===== config.mk =====
export PLATFORM = asap7
export DESIGN_NAME = strobe_sched_ctrl_flat
export DESIGN_NICKNAME = d
export VERILOG_FILES = /design/src/rtl/strobe_sched_ctrl_if.sv /design/src/rtl/strobe_sched_ctrl.sv /design/src/flat_wrapper.sv
export SDC_FILE = /design/constraint.sdc
export NUM_CORES = 1
export LEC_CHECK = 0
export ABC_AREA = 1
export BUFFER_PORTS_ARGS = -buffer_cell BUFx3_ASAP7_75t_R
export CAP_MARGIN = 15
export CORE_AREA = 3 3 16.3 16.5
export CORNER = WC
export CTS_BUF_LIST = BUFx8_ASAP7_75t_R
export DETAILED_ROUTE_END_ITERATION = 10
export DIE_AREA = 0 0 19.3 19.5
export PLACE_DENSITY_LB_ADDON = 0.12
export REMOVE_ABC_BUFFERS = 1
export SYNTH_ARGS = -nofsm -noshare
export SYNTH_HDL_FRONTEND = slang
export SYNTH_SLANG_ARGS = --single-unit

===== constraint.sdc =====
# times in ps, capacitances in fF
create_clock -name clk -period 550 [get_ports clk]
set_clock_uncertainty 10 [all_clocks]
set_input_delay 137.5 -clock clk [delete_from_list [all_inputs] [get_ports clk]]
set_output_delay 137.5 -clock clk [all_outputs]
set_load 1 [all_outputs]

===== src/rtl/strobe_sched_ctrl_if.sv =====
// Channel-side bundle for strobe_sched_ctrl: config handshake, user word
// handshake with marker, and the strobe generator's online/interval/strobe.
// master = the controller, slave = the surrounding datapath/generator.
interface strobe_sched_ctrl_if #(
  parameter int MP_W = 8
);
  logic            cfg_valid;
  logic            cfg_ready;
  logic [15:0]     cfg_interval;
  logic [MP_W-1:0] cfg_period;
  logic            word_valid;
  logic            word_ready;
  logic            user_marker;
  logic            online;
  logic [15:0]     interval;
  logic            user_strobe;

  modport master (
    input  cfg_valid, cfg_interval, cfg_period, word_valid, user_strobe,
    output cfg_ready, word_ready, user_marker, online, interval
  );

  modport slave (
    output cfg_valid, cfg_interval, cfg_period, word_valid, user_strobe,
    input  cfg_ready, word_ready, user_marker, online, interval
  );
endinterface


===== src/rtl/strobe_sched_ctrl.sv =====
// Strobe/marker sequencing controller for an AIB user channel.
// Brings the channel online after link-up plus a settle delay, gates the user
// word handshake, tags the last word of each marker period, and applies new
// interval/period settings only at a period boundary behind a short offline gap.
// Optional strobe watchdog: define STROBE_SCHED_CHECK_EN to build it.
module strobe_sched_ctrl #(
  parameter int MP_W          = 8,
  parameter int SETTLE_CYCLES = 4,
  parameter int RECFG_GAP     = 2,
  parameter int WDOG_SLACK    = 4
) (
  input  logic                clk,
  input  logic                rst_n,
  input  logic                enable,
  input  logic                link_ready,
  strobe_sched_ctrl_if.master bus,
  output logic [1:0]          state,
  output logic                strobe_err
);

  typedef enum logic [1:0] {
    ST_OFFLINE = 2'd0,
    ST_SETTLE  = 2'd1,
    ST_RUN     = 2'd2,
    ST_GAP     = 2'd3
  } state_t;

  // One shared down-counter times both SETTLE and GAP.
  localparam int TMR_MAX = (SETTLE_CYCLES > RECFG_GAP) ? SETTLE_CYCLES : RECFG_GAP;
  localparam int TMR_W   = (TMR_MAX > 1) ? $clog2(TMR_MAX) : 1;
  localparam logic [TMR_W-1:0] SETTLE_LD = TMR_W'(SETTLE_CYCLES - 1);
  localparam logic [TMR_W-1:0] GAP_LD    = TMR_W'(RECFG_GAP - 1);
  localparam logic [TMR_W-1:0] TMR_ONE   = TMR_W'(1);
  localparam logic [MP_W-1:0]  CNT_ONE   = MP_W'(1);

  state_t          st_q;
  logic [TMR_W-1:0] tmr_q;
  logic [15:0]     interval_q;
  logic [MP_W-1:0] period_q;
  logic [MP_W-1:0] cnt_q;
  logic            pend_q;
  logic [15:0]     pend_interval_q;
  logic [MP_W-1:0] pend_period_q;

  logic            drop;
  logic            hs;
  logic            cfg_fire;
  logic            at_end;
  logic            gap_go;
  logic [MP_W-1:0] eff_m1;

  assign drop     = !enable || !link_ready;
  assign hs       = bus.word_valid && bus.word_ready;
  assign cfg_fire = bus.cfg_valid && !pend_q;
  // A period of 0 behaves as 1, so the last-word index is 0 in both cases.
  assign eff_m1   = (period_q == '0) ? '0 : (period_q - CNT_ONE);
  assign at_end   = (cnt_q == eff_m1);
  assign gap_go   = (st_q == ST_RUN) && pend_q && (cnt_q == '0) && !hs;

  assign state           = st_q;
  assign bus.online      = (st_q == ST_RUN);
  assign bus.word_ready  = (st_q == ST_RUN);
  assign bus.cfg_ready   = !pend_q;
  assign bus.user_marker = hs && at_end;
  assign bus.interval    = interval_q;

  // Channel FSM plus applied/pending configuration; a link drop overrides every transition.
  always_ff @(posedge clk or negedge rst_n) begin
    if (!rst_n) begin
      st_q       <= ST_OFFLINE;
      tmr_q      <= '0;
      interval_q <= 16'h0;
      period_q   <= CNT_ONE;
      pend_q     <= 1'b0;
    end else if (drop) begin
      st_q <= ST_OFFLINE;
      if (pend_q) begin
        interval_q <= pend_interval_q;
        period_q   <= pend_period_q;
        pend_q     <= 1'b0;
      end else if (cfg_fire) begin
        interval_q <= bus.cfg_interval;
        period_q   <= bus.cfg_period;
      end
    end else begin
      case (st_q)
        ST_OFFLINE: begin
          st_q  <= ST_SETTLE;
          tmr_q <= SETTLE_LD;
        end
        ST_SETTLE: begin
          if (tmr_q == '0) st_q <= ST_RUN;
          else             tmr_q <= tmr_q - TMR_ONE;
        end
        ST_RUN: begin
          if (gap_go) begin
            st_q       <= ST_GAP;
            tmr_q      <= GAP_LD;
            interval_q <= pend_interval_q;
            period_q   <= pend_period_q;
            pend_q     <= 1'b0;
          end
        end
        ST_GAP: begin
          if (tmr_q == '0) st_q <= ST_RUN;
          else             tmr_q <= tmr_q - TMR_ONE;
        end
        default: st_q <= ST_OFFLINE;
      endcase
      // While the generator is not running a new config can land directly;
      // otherwise it waits for the next period boundary. gap_go implies
      // pend_q, so cfg_fire and GAP entry never collide on pend_q.
      if (cfg_fire) begin
        if (st_q == ST_OFFLINE || st_q == ST_SETTLE) begin
          interval_q <= bus.cfg_interval;
          period_q   <= bus.cfg_period;
        end else begin
          pend_q <= 1'b1;
        end
      end
    end
  end

  // Capture of the offered config; only meaningful while pend_q is set.
  always_ff @(posedge clk) begin
    if (cfg_fire) begin
      pend_interval_q <= bus.cfg_interval;
      pend_period_q   <= bus.cfg_period;
    end
  end

  // Accepted-word counter within the marker period; cleared by a link drop.
  always_ff @(posedge clk or negedge rst_n) begin
    if (!rst_n)      cnt_q <= '0;
    else if (drop)   cnt_q <= '0;
    else if (hs)     cnt_q <= at_end ? '0 : (cnt_q + CNT_ONE);
  end

`ifdef STROBE_SCHED_CHECK_EN
  logic        wd_armed_q;
  logic [16:0] wd_cnt_q;
  logic        err_q;
  logic [16:0] wd_load;

  assign wd_load    = {1'b0, interval_q} + 17'(WDOG_SLACK) + 17'd1;
  assign strobe_err = err_q;

  // Strobe watchdog: armed by a marker, disarmed by a strobe or leaving RUN; expiry or an offline strobe is a sticky error.
  always_ff @(posedge clk or negedge rst_n) begin
    if (!rst_n) begin
      wd_armed_q <= 1'b0;
      wd_cnt_q   <= '0;
      err_q      <= 1'b0;
    end else begin
      if (st_q != ST_RUN) begin
        wd_armed_q <= 1'b0;
      end else if (wd_armed_q) begin
        if (bus.user_strobe) begin
          wd_armed_q <= 1'b0;
        end else if (wd_cnt_q <= 17'd1) begin
          wd_armed_q <= 1'b0;
          wd_cnt_q   <= '0;
          err_q      <= 1'b1;
        end else begin
          wd_cnt_q <= wd_cnt_q - 17'd1;
        end
      end else if (bus.user_marker) begin
        wd_armed_q <= 1'b1;
        wd_cnt_q   <= wd_load;
      end
      if (bus.user_strobe && (st_q != ST_RUN)) err_q <= 1'b1;
    end
  end
`else
  logic unused_strobe;
  assign unused_strobe = bus.user_strobe;
  assign strobe_err    = 1'b0;
`endif

endmodule


===== src/flat_wrapper.sv =====
// flat-port wrapper written by rule: the top's interface ports become plain ports
module strobe_sched_ctrl_flat 
#(
  parameter int MP_W          = 8,
  parameter int SETTLE_CYCLES = 4,
  parameter int RECFG_GAP     = 2,
  parameter int WDOG_SLACK    = 4
)
  (clk, rst_n, enable, link_ready, state, strobe_err, bus_cfg_valid, bus_cfg_interval, bus_cfg_period, bus_word_valid, bus_user_strobe, bus_cfg_ready, bus_word_ready, bus_user_marker, bus_online, bus_interval);
  strobe_sched_ctrl_if #(.MP_W(MP_W)) bus_i ();
  input  logic clk;
  input  logic rst_n;
  input  logic enable;
  input  logic link_ready;
  output logic [1:0] state;
  output logic strobe_err;
  input wire logic [$bits(bus_i.cfg_valid)-1:0] bus_cfg_valid;
  input wire logic [$bits(bus_i.cfg_interval)-1:0] bus_cfg_interval;
  input wire logic [$bits(bus_i.cfg_period)-1:0] bus_cfg_period;
  input wire logic [$bits(bus_i.word_valid)-1:0] bus_word_valid;
  input wire logic [$bits(bus_i.user_strobe)-1:0] bus_user_strobe;
  output wire logic [$bits(bus_i.cfg_ready)-1:0] bus_cfg_ready;
  output wire logic [$bits(bus_i.word_ready)-1:0] bus_word_ready;
  output wire logic [$bits(bus_i.user_marker)-1:0] bus_user_marker;
  output wire logic [$bits(bus_i.online)-1:0] bus_online;
  output wire logic [$bits(bus_i.interval)-1:0] bus_interval;
  assign bus_i.cfg_valid = bus_cfg_valid;
  assign bus_i.cfg_interval = bus_cfg_interval;
  assign bus_i.cfg_period = bus_cfg_period;
  assign bus_i.word_valid = bus_word_valid;
  assign bus_i.user_strobe = bus_user_strobe;
  assign bus_cfg_ready = bus_i.cfg_ready;
  assign bus_word_ready = bus_i.word_ready;
  assign bus_user_marker = bus_i.user_marker;
  assign bus_online = bus_i.online;
  assign bus_interval = bus_i.interval;
  strobe_sched_ctrl #(.MP_W(MP_W), .SETTLE_CYCLES(SETTLE_CYCLES), .RECFG_GAP(RECFG_GAP), .WDOG_SLACK(WDOG_SLACK)) u_core (.clk(clk), .rst_n(rst_n), .enable(enable), .link_ready(link_ready), .bus(bus_i), .state(state), .strobe_err(strobe_err));
endmodule

==> tab_implementation.tex, run 1 <==
\begin{tabular}{lr}
\hline
Metric & Value \\
\hline
\multicolumn{2}{l}{\textbf{Synth}} \\
Number of different library cells in the post-synthesis netlist & 28 \\
Sequential element share of the synthesized area & 0.348 \\
Share of flip-flops with an asynchronous set or reset & 0.607 \\
Leading area contributor after synthesis & DFFASRHQNx1 \\
Post-synthesis instance area & 60.3 sq um \\
Share of the synthesized area in the top cell type & 0.232 \\
Number of standard cells after synthesis & 459 \\
Warnings, synthesis & 1 \\
Syn\_area\_per\_cell & 0.131 sq um \\
Seq cells post-synth & 61 \\
Leading post-synthesis cells by cell area & DFFASRHQNx1 23\%, OAI21x1 13\%, NOR2x1 12\% \\
Primary flip-flop cell chosen by synthesis mapping & DFFASRHQNx1 \\
\multicolumn{2}{l}{\textbf{Routing}} \\
Total wire length after detailed routing & 1350 um \\
Via total after detailed routing & approximately 4300 \\
Length of routed wiring on M2 & about 520 um \\
Number of iterations in the first detailed-routing pass & 3 \\
Highest metal layer used by the detailed router & M5 \\
DRC violations left & 0 \\
Wirelength per Cell & 2.04 um \\
M3 wire length & between 600 and 700 um \\
M4 wirelength from detailed routing & 127 um \\
Number of nets with antenna violations after detailed routing & 0 \\
Via count normalized by instance count & 6.50 \\
Number of DRC violations after detailed-routing iteration 0 & 46 \\
\multicolumn{2}{l}{\textbf{Clock network}} \\
Clock tree from TritonCTS & done \\
Depth of the CTS H-tree & 3 \\
CTS clk-pin slew, worst paths & 22 ps \\
Root Buffer & BUFx8 \\
CTS buffer count & 9 \\
Worst-Skew Late Latency & roughly 75 ps \\
Number of sinks on the clock net & 61 \\
Number of buffers between clock root and the deepest sink & 2 \\
Quantity of hold-fixing buffers added after cts & 0 \\
\multicolumn{2}{l}{\textbf{Power}} \\
Sw power & 0.0922 mW \\
Final Power & between 0.2 and 0.3 mW \\
Peak ir drop on the vdd network & around 1.0 mV \\
Clock Power Share & 0.305 \\
Total power per unit cell area & 3850 nW/um\^{}2 \\
Share of total power in combinational logic & 0.303 \\
Total internal power & about 0.18 mW \\
Share of power burned in registers & 0.393 \\
Standby leakage power & 723 nW \\
Fraction of power spent switching nets & 0.334 \\
\multicolumn{2}{l}{\textbf{Floorplan}} \\
Number of rows in the core area & 49 \\
Vert. Die Dim & 19.5 um \\
Core Region & about 180 sq um \\
Die area & 376 sq um \\
Number of ports placed on the die boundary & 54 \\
Initial Util & 0.345 \\
Die X & between 15 and 20 um \\
\multicolumn{2}{l}{\textbf{Final layout}} \\
Most frequent cells in the layout & 84 x NOR2x1, 68 x OAI21x1, 60 x BUFx3 \\
Area overhead of the layout relative to synthesis & 18.8\% \\
Util after Layout & 0.410 \\
Inserted Diodes & 0 \\
Fraction of final layout cells sized beyond drive strength 1 & 0.235 \\
Most frequent standard cell in the layout excluding fill and tap cells & NOR2x1 \\
Net total in the final layout & 591 \\
Final Non-Filler Cells & 663 \\
\multicolumn{2}{l}{\textbf{Place}} \\
Post-placement cell count & about 650 \\
Port buffer count & slightly above 50 \\
Weighted congestion reported at the end of routability-driven placement & between 0.5 and 0.6 \\
HPWL after DPL & approximately 950 um \\
\multicolumn{2}{l}{\textbf{GRT}} \\
Wire length of the first global-routing pass & 2090 um \\
Overall fraction of global-route tracks in use & 0.0441 \\
Pin count of the biggest net entering global routing & 53 \\
Grt ovf & 0 \\
Via count of the first global-routing pass & 3999 \\
\multicolumn{2}{l}{\textbf{Setup path}} \\
Delay of the slowest critical-path stage & 97 ps \\
Buffers \& Inverters on Critical Path & 1 \\
Cell chain of the critical path & NAND2x1 -> NOR2x2 -> NAND2x2 -> OAI21x1 -> XOR2x2 -> NOR2x1 -> NAND2x1 -> NOR3x1 -> BUFx3 \\
Data arrival time at the worst-slack endpoint & 475 ps \\
Top Family by Delay on Critical Path & simple AND/OR/NAND/NOR gates \\
Cell with the biggest individual delay on the critical path & DFFASRHQNx1 \\
Required arrival time at the worst endpoint & 403 ps \\
Kind of start point of the critical path & flip-flop \\
Dominant cell type by count on the critical path & NAND2x1 \\
Endpoint class of the critical path & primary output \\
Critical path peak fanout & 5 \\
Worst Path Class, Setup & flip-flop to primary output \\
\multicolumn{2}{l}{\textbf{STA}} \\
Count of endpoints failing setup in the final report & 1 \\
Hold WS & 72.7 ps \\
Rel. slew slack & 0.253 \\
Share of the cycle needed by the critical path after routing & 1.13 \\
Number of slew-limit violations in the final report & 0 \\
Min setup slack post-route & -72.6 ps \\
Setup repair after global routing missed its margin & yes \\
Worst-Margin Slew & 239 ps \\
Fmax & 1.61 GHz \\
Minimum clock period & 623 ps \\
Hold Violations, Final & 0 \\
\multicolumn{2}{l}{\textbf{Status}} \\
Status & finished with violations \\
Failing checks & negative setup slack \\
\multicolumn{2}{l}{\textbf{Hold path}} \\
Tightest Hold Check Type & flip-flop to flip-flop \\
\multicolumn{2}{l}{\textbf{Run}} \\
Max cap viols & 0 \\
\hline
\end{tabular}
-- metrics by stage --
step                worst slack (ps)  setup TNS, ps  cell area (sq um)
finish                         -72.6          -72.6               71.7
CTS                            -80.3          -80.3               71.4
detailed placement             -6.84          -6.84               69.3
global placement               -3.18          -3.18               69.3
floorplan                       -386         -12382               59.3
global route                   -98.1          -98.1               71.7
-- worst paths after layout --
check	to	startpoint	slack, ps	depth (start not counted)
setup / recovery	bus_user_marker	u_core.period_q[2]	-73	9
setup reg to reg	u_core.cnt_q[1]	u_core.period_q[2]	44	10
hold / removal	u_core.tmr_q[1]	u_core.tmr_q[1]	73	1
hold reg to reg	u_core.tmr_q[1]	u_core.tmr_q[1]	73	1
min in group asynchronous	u_core.cnt_q[5]	rst_n	83	1
max in group asynchronous	u_core.period_q[0]	rst_n	351	1
-- routing by layer --
metal  global-route usage  vias up
M6                      0        0
M3                 0.0834      171
M5                 0.0185        0
M7                      0        -
M1                      -     1693
M4                 0.0217       50
M2                 0.0922     2394
-- final cells by class --
class	count	area [sq um]
Inverter	40	1.85
Fill cell	929	103
Clock buffer	9	1.57
Multi-Input combinational cell	324	35.0
Tie cell	38	1.66
Sequential cell	61	21.0
Tap cell	98	2.86
Timing Repair Buffer	86	7.38
Clock inverter	7	0.335
-- state kept, by name (all words and copies together), names as in the netlist --
register and flops:
u_core.tmr_q 2, u_core.bus.interval 16, u_core.period_q 8, u_core.cnt_q 8, u_core.state 2, u_core.pend_interval_q 16
u_core.pend_period_q 8, u_core.pend_q 1
-- synthesized netlist by cell type, types with 2 or more instances --
cell,count
AOI21x1,6
AND4x1,2
DFFHQNx1,24
BUFx2,27
NAND3x1,5
AND3x1,6
NOR2x1,85
AND2x2,9
NAND2x1,38
OR2x2,4
OA21x2,2
OR3x1,9
INVx1,38
DFFASRHQNx1,37
AO21x1,51
AOI221x1,24
OAI21x1,68
BUFx6f,4
XOR2x2,9
NOR2x2,3
-- power groups by stage --
| stage | Combinational (mW) | Clock, mW | Sequential (mW) |
|---|---|---|---|
| global placement | 0.0820 | 0 | 0.110 |
| floorplan | 0.0577 | 0 | 0.110 |
| detailed placement | 0.0825 | 0 | 0.110 |
| global route | 0.0890 | 0.0900 | 0.109 |
| CTS | 0.0838 | 0.0859 | 0.108 |
| finish | 0.0835 | 0.0841 | 0.108 |
-- cells by family (layout without fill, tap and decap cells) --
| kind of cell | count (synthesis) | count (layout) | synth area share |
|---|---|---|---|
| AND/OR/NAND/NOR | 163 | 163 | 0.248 |
| XOR/XNOR | 10 | 10 | 0.0266 |
| buffers and inverters | 72 | 142 | 0.0739 |
| other | 2 | 38 | 0.00145 |
| flip-flops | 61 | 61 | 0.348 |
| AO/OA/AOI/OAI | 151 | 151 | 0.302 |
-- what timing repair did --
action                                  4_1_cts  5_1_grt
setup buffers                                 1        1
gates resized for setup                       4        3
pin swaps                                     6        9
endpoints found under the setup margin        1        1
(Power assumes the default switching activity.)
==> run 2: changes to the inputs <==
==> constraint.sdc (replaced) <==
# times in ps, capacitances in fF
create_clock -name clk -period 624 [get_ports clk]
set_clock_uncertainty 10 [all_clocks]
set_input_delay 156 -clock clk [delete_from_list [all_inputs] [get_ports clk]]
set_output_delay 156 -clock clk [all_outputs]
set_load 1 [all_outputs]
==> run 2 against run 1 <==
Against the previous run:
- the flow still finishes with violations (negative setup slack)
- via count down 3.2%
- sequential power down 11%
- first-iteration DRC count up 72%
- die area unchanged
- flip-flop and latch count unchanged
- register-to-register slack better by 31 ps
- combinational power down 14%
- non-clock buffer count down 14
- total power down 10%
- sequential share of layout area up 0.35 points
- core utilization down 0.48 points
- clock power down 4.3%
- largest power group unchanged
==> tab_implementation.tex, run 2 (synthesis gave the netlist of run 1 again) <==
\begin{tabular}{lr}
\hline
Metric & Value \\
\hline
\multicolumn{2}{l}{\textbf{Clock network}} \\
Root Buffer & BUFx8 (unchanged) \\
Number of sinks on the clock net & 61 (unchanged) \\
Number of buffers between clock root and the deepest sink & 2 (unchanged) \\
Depth of the CTS H-tree & 3 (unchanged) \\
Clock tree from TritonCTS & done (unchanged) \\
CTS clk-pin slew, worst paths & 24 ps (was 22 ps) \\
Worst-Skew Late Latency & 76 ps (was 75 ps) \\
CTS buffer count & 9 (unchanged) \\
\multicolumn{2}{l}{\textbf{Place}} \\
Port buffer count & 51 (unchanged) \\
Weighted congestion reported at the end of routability-driven placement & 0.515 (was 0.524) \\
Post-placement cell count & 628 (was 645) \\
HPWL after DPL & 933 um (was 947 um) \\
Area after detailed placement & 68.0 sq um (was 69.3 sq um) \\
\multicolumn{2}{l}{\textbf{Routing}} \\
Number of DRC violations after detailed-routing iteration 0 & 79 (was 46) \\
Via count normalized by instance count & 6.43 (was 6.50) \\
DRC violations left & 0 (unchanged) \\
Via total after detailed routing & 4171 (was 4308) \\
Total wire length after detailed routing & 1340 um (was 1350 um) \\
Number of iterations in the first detailed-routing pass & 4 (was 3) \\
Number of nets with antenna violations after detailed routing & 0 (unchanged) \\
Wirelength per Cell & 2.06 um (was 2.04 um) \\
\multicolumn{2}{l}{\textbf{STA}} \\
Count of endpoints failing setup in the final report & 1 (unchanged) \\
Rel. slew slack & 0.220 (was 0.253) \\
Minimum clock period & 638 ps \\
Fmax & 1.57 GHz \\
Hold Violations, Final & 0 (unchanged) \\
Setup repair after global routing missed its margin & yes (unchanged) \\
Min setup slack post-route & -13.7 ps (was -72.6 ps) \\
Worst-Margin Slew & 250 ps (was 239 ps) \\
Number of slew-limit violations in the final report & 0 (unchanged) \\
Share of the cycle needed by the critical path after routing & 1.02 \\
\multicolumn{2}{l}{\textbf{Status}} \\
Failing checks & negative setup slack (unchanged) \\
Status & finished with violations (unchanged) \\
\multicolumn{2}{l}{\textbf{GRT}} \\
Routing usage on M2 & 0.0887 (was 0.0922) \\
Overall fraction of global-route tracks in use & 0.0444 (was 0.0441) \\
Pin count of the biggest net entering global routing & 53 (unchanged) \\
M3 track utilization from global routing & 0.0873 (was 0.0834) \\
Most Crowded Layer GR & M2 (unchanged) \\
Via count of the first global-routing pass & 4022 (was 3999) \\
M4 track utilization from global routing & 0.0248 (was 0.0217) \\
Wire length of the first global-routing pass & 2120 um (was 2090 um) \\
Grt ovf & 0 (unchanged) \\
\multicolumn{2}{l}{\textbf{Floorplan}} \\
Initial Util & 0.345 (unchanged) \\
Vert. Die Dim & 19.5 um (unchanged) \\
Die area & 376 sq um (unchanged) \\
Number of ports placed on the die boundary & 54 (unchanged) \\
Number of rows in the core area & 49 (unchanged) \\
Die X & 19.3 um (unchanged) \\
Core Region & 175 sq um (unchanged) \\
\multicolumn{2}{l}{\textbf{Setup path}} \\
Kind of start point of the critical path & flip-flop (unchanged) \\
Reg-to-reg endpoint & u\_core.period\_q[4] (was u\_core.cnt\_q[1]) \\
Critical path peak fanout & 6 (was 5) \\
Data arrival time at the worst-slack endpoint & 472 ps (was 475 ps) \\
Required arrival time at the worst endpoint & 458 ps (was 403 ps) \\
Critical path capture point & bus\_user\_marker (unchanged) \\
Cell with the biggest individual delay on the critical path & DFFASRHQNx1 (unchanged) \\
Worst Path Class, Setup & flip-flop to primary output (unchanged) \\
Worst setup path start & u\_core.period\_q[2] (unchanged) \\
Cell chain of the critical path & NAND2x1 -> NOR2x2 -> NAND3x1 -> OAI21x1 -> XOR2x2 -> NAND3x1 -> NOR3x1 -> BUFx3 (was NAND2x1 -> NOR2x2 -> NAND2x2 -> OAI21x1 -> XOR2x2 -> NOR2x1 -> NAND2x1 -> NOR3x1 -> BUFx3) \\
Reg2reg setup slack & 75 ps (was 44 ps) \\
Count of cells along the worst register-to-register path & 9 (was 10) \\
Delay of the slowest critical-path stage & 96 ps (was 97 ps) \\
Launching point of the worst reg2reg path & u\_core.state[0] (was u\_core.period\_q[2]) \\
Endpoint class of the critical path & primary output (unchanged) \\
Dominant cell type by count on the critical path & NAND3x1 (was NAND2x1) \\
\multicolumn{2}{l}{\textbf{Final layout}} \\
Fraction of final layout cells sized beyond drive strength 1 & 0.223 (was 0.235) \\
Multi-input combinational cell area & 35.0 sq um (about the same) \\
Final non-filler cell area & 70.8 sq um (was 71.7 sq um) \\
Fill cell count & 909 (was 929) \\
Net total in the final layout & 577 (was 591) \\
Most frequent standard cell in the layout excluding fill and tap cells & NOR2x1 (unchanged) \\
Final Non-Filler Cells & 649 (was 663) \\
Inserted Diodes & 0 (unchanged) \\
Area overhead of the layout relative to synthesis & 17.4\% (was 18.8\%) \\
Storage cell area & 21.0 sq um (unchanged) \\
Most frequent cells in the layout & 83 x NOR2x1, 68 x OAI21x1, 55 x BUFx3 (was 84 x NOR2x1, 68 x OAI21x1, 60 x BUFx3) \\
\multicolumn{2}{l}{\textbf{Run}} \\
Max cap viols & 0 (unchanged) \\
\multicolumn{2}{l}{\textbf{Power}} \\
Fraction of power spent switching nets & 0.333 (was 0.334) \\
Share of power burned in registers & 0.386 (was 0.393) \\
Total internal power & 0.165 mW (was 0.183 mW) \\
Sw power & 0.0826 mW (was 0.0922 mW) \\
Total power per unit cell area & 3500 nW/um\^{}2 (was 3850 nW/um\^{}2) \\
Peak ir drop on the vdd network & 0.971 mV (was 1.05 mV) \\
Clock Power Share & 0.325 (was 0.305) \\
Standby leakage power & 707 nW (was 723 nW) \\
Share of total power in combinational logic & 0.290 (was 0.303) \\
\multicolumn{2}{l}{\textbf{Hold path}} \\
Tightest Hold Check Type & flip-flop to flip-flop (unchanged) \\
Instance count along the most critical hold path & 1 (unchanged) \\
\hline
\end{tabular}
[run 2: worst min path at each step]
stage / startpoint / end / slack (ps)
after global placement: u_core.tmr_q[1] / u_core.tmr_q[1] / 71
after floorplan: u_core.tmr_q[1] / u_core.tmr_q[1] / 68
after CTS: u_core.tmr_q[1] / u_core.tmr_q[1] / 74
after global routing: u_core.tmr_q[1] / u_core.tmr_q[1] / 76
after detailed placement: u_core.tmr_q[1] / u_core.tmr_q[1] / 74
final: u_core.tmr_q[1] / u_core.tmr_q[1] / 73
[run 2: per-stage QoR]
| step | power (mW) | utilization | TNS [ps] | setup WS, ps | hold slack (ps) |
|---|---|---|---|---|---|
| 2_1_floorplan | 0.148 | - | -8436 | -312 | 68.4 |
| 3_3_place_gp | 0.167 | 0.389 | 0 | 23.9 | 71.2 |
| 3_5_place_dp | 0.168 | 0.389 | 0 | 22.3 | 73.6 |
| 4_1_cts | 0.251 | 0.405 | -21.9 | -21.9 | 73.7 |
| 5_1_grt | 0.259 | 0.405 | -41.4 | -41.4 | 76.2 |
| 6_report | 0.248 | 0.405 | -13.7 | -13.7 | 72.5 |
[run 2: final cells by class]
type,count,area share
inverters,40,0.0259
well taps,98,0.0403
tie cells,38,0.0235
repair buffers,72,0.0897
flip-flops and latches,61,0.297
multi-input cells,324,0.494
clock inverters,6,0.00515
clock buffers,10,0.0247
[run 2: routing by layer]
layer | wire [um] | vias to the layer above
M5 | 55 | 0
M7 | 0 | -
M3 | 647 | 150
M6 | 0 | 0
M4 | 140 | 60
M2 | 493 | 2295
M1 | - | 1666
[run 2: power by group through the flow]
stage                     Combinational, mW  Clock (mW)  Sequential [mW]
final                                0.0718      0.0805           0.0957
after CTS                            0.0729      0.0825           0.0958
after detailed placement             0.0701           0           0.0974
after global routing                 0.0766      0.0860           0.0963
after floorplan                      0.0509           0           0.0974
after global placement               0.0696           0           0.0972
[run 2: worst max-delay path, delay by kind of cell, from the launching register on]
kind	cells	cell delay, ps
buffers and inverters	1	32
flip-flops	1	96
AND/OR/NAND/NOR	5	189
XOR/XNOR	1	48
AO/OA/AOI/OAI	1	31
[run 2: what timing repair did]
action / in CTS / in global routing
pin swaps: 5 / 0
endpoints found under the setup margin: 1 / 1
gates resized for setup: 6 / 0
setup buffers: 5 / 0
hold buffers: 0 / 0
==> run 3: changes to the inputs <==
--- a/config.mk
+++ b/config.mk
@@ -13,8 +13,11 @@
 export CTS_BUF_LIST = BUFx8_ASAP7_75t_R
 export DETAILED_ROUTE_END_ITERATION = 10
 export DIE_AREA = 0 0 19.3 19.5
+export MAX_ROUTING_LAYER = M5
 export PLACE_DENSITY_LB_ADDON = 0.12
 export REMOVE_ABC_BUFFERS = 1
+export SLEW_MARGIN = 20
 export SYNTH_ARGS = -nofsm -noshare
 export SYNTH_HDL_FRONTEND = slang
 export SYNTH_SLANG_ARGS = --single-unit
+export TNS_END_PERCENT = 50
==> run 3 against run 2 <==
Against the previous run:
- the run still ends with negative setup slack unresolved
- clock power up 9.7%
- register-to-register slack lost 5 ps
- flip-flop and latch count stayed put
- final cell count is 0.77% higher
- critical endpoint unchanged
- first-iteration DRC count increased by 10%
- combinational power increased by 3%
- non-clock buffer count up 5
- fmax is 0.88% lower
- die area did not move
- largest power group unchanged
- sequential share of layout area decreased by 0.45 points
- count of clock-buffer cells in the layout up 2
==> tab_implementation.tex, run 3 (synthesis gave the netlist of run 1 again) <==
\begin{tabular}{lr}
\hline
Metric & Value \\
\hline
\multicolumn{2}{l}{\textbf{Floorplan}} \\
Initial Util & 0.345 (unchanged) \\
Number of ports placed on the die boundary & 54 (unchanged) \\
Vert. Die Dim & 19.5 um (unchanged) \\
Number of rows in the core area & 49 (unchanged) \\
Die X & 19.3 um (unchanged) \\
Die area & 376 sq um (unchanged) \\
Core Region & 175 sq um (unchanged) \\
\multicolumn{2}{l}{\textbf{Hold path}} \\
Startpoint of the lowest-slack hold path & u\_core.tmr\_q[1] (unchanged) \\
Endpoint, Worst Hold & u\_core.tmr\_q[1] (unchanged) \\
Instance count along the most critical hold path & 1 (unchanged) \\
Tightest Hold Check Type & flip-flop to flip-flop (unchanged) \\
\multicolumn{2}{l}{\textbf{Setup path}} \\
Reg-to-reg endpoint & u\_core.period\_q[2] (was u\_core.period\_q[4]) \\
Required arrival time at the worst endpoint & 458 ps (about the same) \\
Launching point of the worst reg2reg path & u\_core.state[0] (unchanged) \\
Reg2reg setup slack & 71 ps (was 75 ps) \\
Worst Path Class, Setup & flip-flop to primary output (unchanged) \\
Count of cells along the worst register-to-register path & 9 (unchanged) \\
Critical path peak fanout & 6 (unchanged) \\
Kind of start point of the critical path & flip-flop (unchanged) \\
Data arrival time at the worst-slack endpoint & 477 ps (was 472 ps) \\
Endpoint class of the critical path & primary output (unchanged) \\
\multicolumn{2}{l}{\textbf{Routing}} \\
Number of iterations in the first detailed-routing pass & 4 (unchanged) \\
Total wire length after detailed routing & 1320 um (was 1340 um) \\
Number of DRC violations after detailed-routing iteration 0 & 87 (was 79) \\
Length of routed wiring on M2 & 492 um (was 493 um) \\
Via count normalized by instance count & 6.22 (was 6.43) \\
M3 wire length & 646 um (was 647 um) \\
DRC violations left & 0 (unchanged) \\
Number of nets with antenna violations after detailed routing & 0 (unchanged) \\
Wirelength per Cell & 2.02 um (was 2.06 um) \\
M4 wirelength from detailed routing & 128 um (was 140 um) \\
Via total after detailed routing & 4065 (was 4171) \\
\multicolumn{2}{l}{\textbf{Place}} \\
Worst setup slack before clock tree synthesis & 19.7 ps (was 22.3 ps) \\
Weighted congestion reported at the end of routability-driven placement & 0.542 (was 0.515) \\
Port buffer count & 51 (unchanged) \\
HPWL after DPL & 926 um (was 933 um) \\
\multicolumn{2}{l}{\textbf{Clock network}} \\
Clock tree from TritonCTS & done (unchanged) \\
CTS clk-pin slew, worst paths & 22 ps (was 24 ps) \\
Depth of the CTS H-tree & 3 (unchanged) \\
Number of buffers between clock root and the deepest sink & 2 (unchanged) \\
Quantity of hold-fixing buffers added after cts & 0 (unchanged) \\
CTS buffer count & 9 (unchanged) \\
Number of sinks on the clock net & 61 (unchanged) \\
Root Buffer & BUFx8 (unchanged) \\
Worst-Skew Late Latency & 75 ps (was 76 ps) \\
\multicolumn{2}{l}{\textbf{Run}} \\
Max cap viols & 0 (unchanged) \\
\multicolumn{2}{l}{\textbf{Power}} \\
Total internal power & 0.174 mW (was 0.165 mW) \\
Clock Power Share & 0.343 (was 0.325) \\
Share of power burned in registers & 0.371 (was 0.386) \\
Peak ir drop on the vdd network & 1.08 mV (was 0.971 mV) \\
Standby leakage power & 734 nW (was 707 nW) \\
Fraction of power spent switching nets & 0.323 (was 0.333) \\
Final Power & 0.258 mW (was 0.248 mW) \\
Share of total power in combinational logic & 0.286 (was 0.290) \\
Sw power & 0.0832 mW (was 0.0826 mW) \\
Total power per unit cell area & 3580 nW/um\^{}2 (was 3500 nW/um\^{}2) \\
\multicolumn{2}{l}{\textbf{Status}} \\
Status & finished with violations (unchanged) \\
Failing checks & negative setup slack (unchanged) \\
\multicolumn{2}{l}{\textbf{GRT}} \\
Wire length of the first global-routing pass & 2080 um (was 2120 um) \\
Overall fraction of global-route tracks in use & 0.0571 (was 0.0444) \\
Via count of the first global-routing pass & 3963 (was 4022) \\
Grt ovf & 0 (unchanged) \\
Pin count of the biggest net entering global routing & 53 (unchanged) \\
\multicolumn{2}{l}{\textbf{STA}} \\
Fmax & 1.55 GHz (was 1.57 GHz) \\
Setup repair after global routing missed its margin & yes (unchanged) \\
Worst-Margin Slew & 228 ps (was 250 ps) \\
Hold Violations, Final & 0 (unchanged) \\
Minimum clock period & 643 ps (was 638 ps) \\
Count of endpoints failing setup in the final report & 1 (unchanged) \\
Min setup slack post-route & -19.4 ps (was -13.7 ps) \\
Rel. slew slack & 0.289 (was 0.220) \\
Share of the cycle needed by the critical path after routing & 1.03 (was 1.02) \\
Number of slew-limit violations in the final report & 0 (unchanged) \\
\multicolumn{2}{l}{\textbf{Final layout}} \\
Fill cell count & 874 (was 909) \\
Most frequent standard cell in the layout excluding fill and tap cells & NOR2x1 (unchanged) \\
Inserted Diodes & 0 (unchanged) \\
Fraction of final layout cells sized beyond drive strength 1 & 0.232 (was 0.223) \\
Most frequent cells in the layout & 83 x NOR2x1, 68 x OAI21x1, 56 x BUFx3 (was 83 x NOR2x1, 68 x OAI21x1, 55 x BUFx3) \\
Util after Layout & 0.411 (was 0.405) \\
Net total in the final layout & 582 (was 577) \\
Area overhead of the layout relative to synthesis & 19.2\% (was 17.4\%) \\
\hline
\end{tabular}
==> run 3: cell types whose count changed in the layout (fill, tap and decap cells not counted), sizes merged <==
cell / change
BUF: +7
INV: -2
==> run 3: worst max-delay path by stage <==
| stage | startpoint | end | slack, ps | cells after the start |
|---|---|---|---|---|
| finish | u_core.period_q[2] | bus_user_marker | -19 | 9 |
| global route | u_core.period_q[2] | bus_user_marker | -40 | 9 |
| CTS | u_core.period_q[3] | bus_user_marker | -26 | 9 |
| detailed placement | u_core.period_q[1] | bus_user_marker | 20 | 9 |
| global placement | u_core.period_q[1] | bus_user_marker | 24 | 9 |
| floorplan | u_core.pend_q | u_core.bus.interval[0] | -312 | 8 |
==> run 3: stage by stage <==
step / hold WS (ps) / std cells / instance area (sq um) / TNS, ps
finish: 74.1 / 654 / 71.9 / -19.4
global route: 78.7 / 654 / 71.9 / -39.9
CTS: 74.7 / 650 / 71.4 / -25.7
detailed placement: 74.6 / 628 / 68.0 / 0
global placement: 71.2 / 628 / 68.0 / 0
floorplan: 68.4 / 463 / 59.3 / -8436
==> run 3: area by class of cell <==
class | count | area (sq um) | share of cell area
tie | 38 | 1.66 | 0.0231
inverter | 40 | 1.84 | 0.0255
multi-input combinational | 324 | 35.1 | 0.488
sequential | 61 | 21.0 | 0.292
clock inverter | 4 | 0.262 | 0.00365
clock buffer | 12 | 2.10 | 0.0292
tap | 98 | 2.86 | 0.0397
timing repair buffer | 77 | 7.07 | 0.0983
==> run 3: power by group through the flow <==
stage	combinational (mW)	clock (mW)	sequential, mW
finish	0.0736	0.0883	0.0957
CTS	0.0737	0.0899	0.0958
floorplan	0.0509	0	0.0974
detailed placement	0.0701	0	0.0974
global placement	0.0696	0	0.0972
global route	0.0785	0.0937	0.0964
==> run 3: routing by layer <==
layer,part of all wire,GRT usage,vias to the layer above
M1,-,-,1675
M2,0.37,0.0870,2213
M3,0.49,0.0852,124
M4,0.097,0.0251,53
M5,0.042,0.0177,0
M6,0,-,0
M7,0,-,-
==> run 3: worst max-delay path, stage by stage (launching register included) <==
cell,delay (ps)
DFFASRHQNx1,98
NAND2x1,44
NOR2x2,44
NAND2x2,37
OAI21x1,21
XOR2x2,53
NOR2x1,18
NAND2x1,30
NOR3x1,23
BUFx3,32
==> run 3: timing repair <==
item	in CTS	in global routing
gates resized for setup	9	1
setup buffers	6	2
endpoints found under the setup margin	1	1
pin swaps	11	3
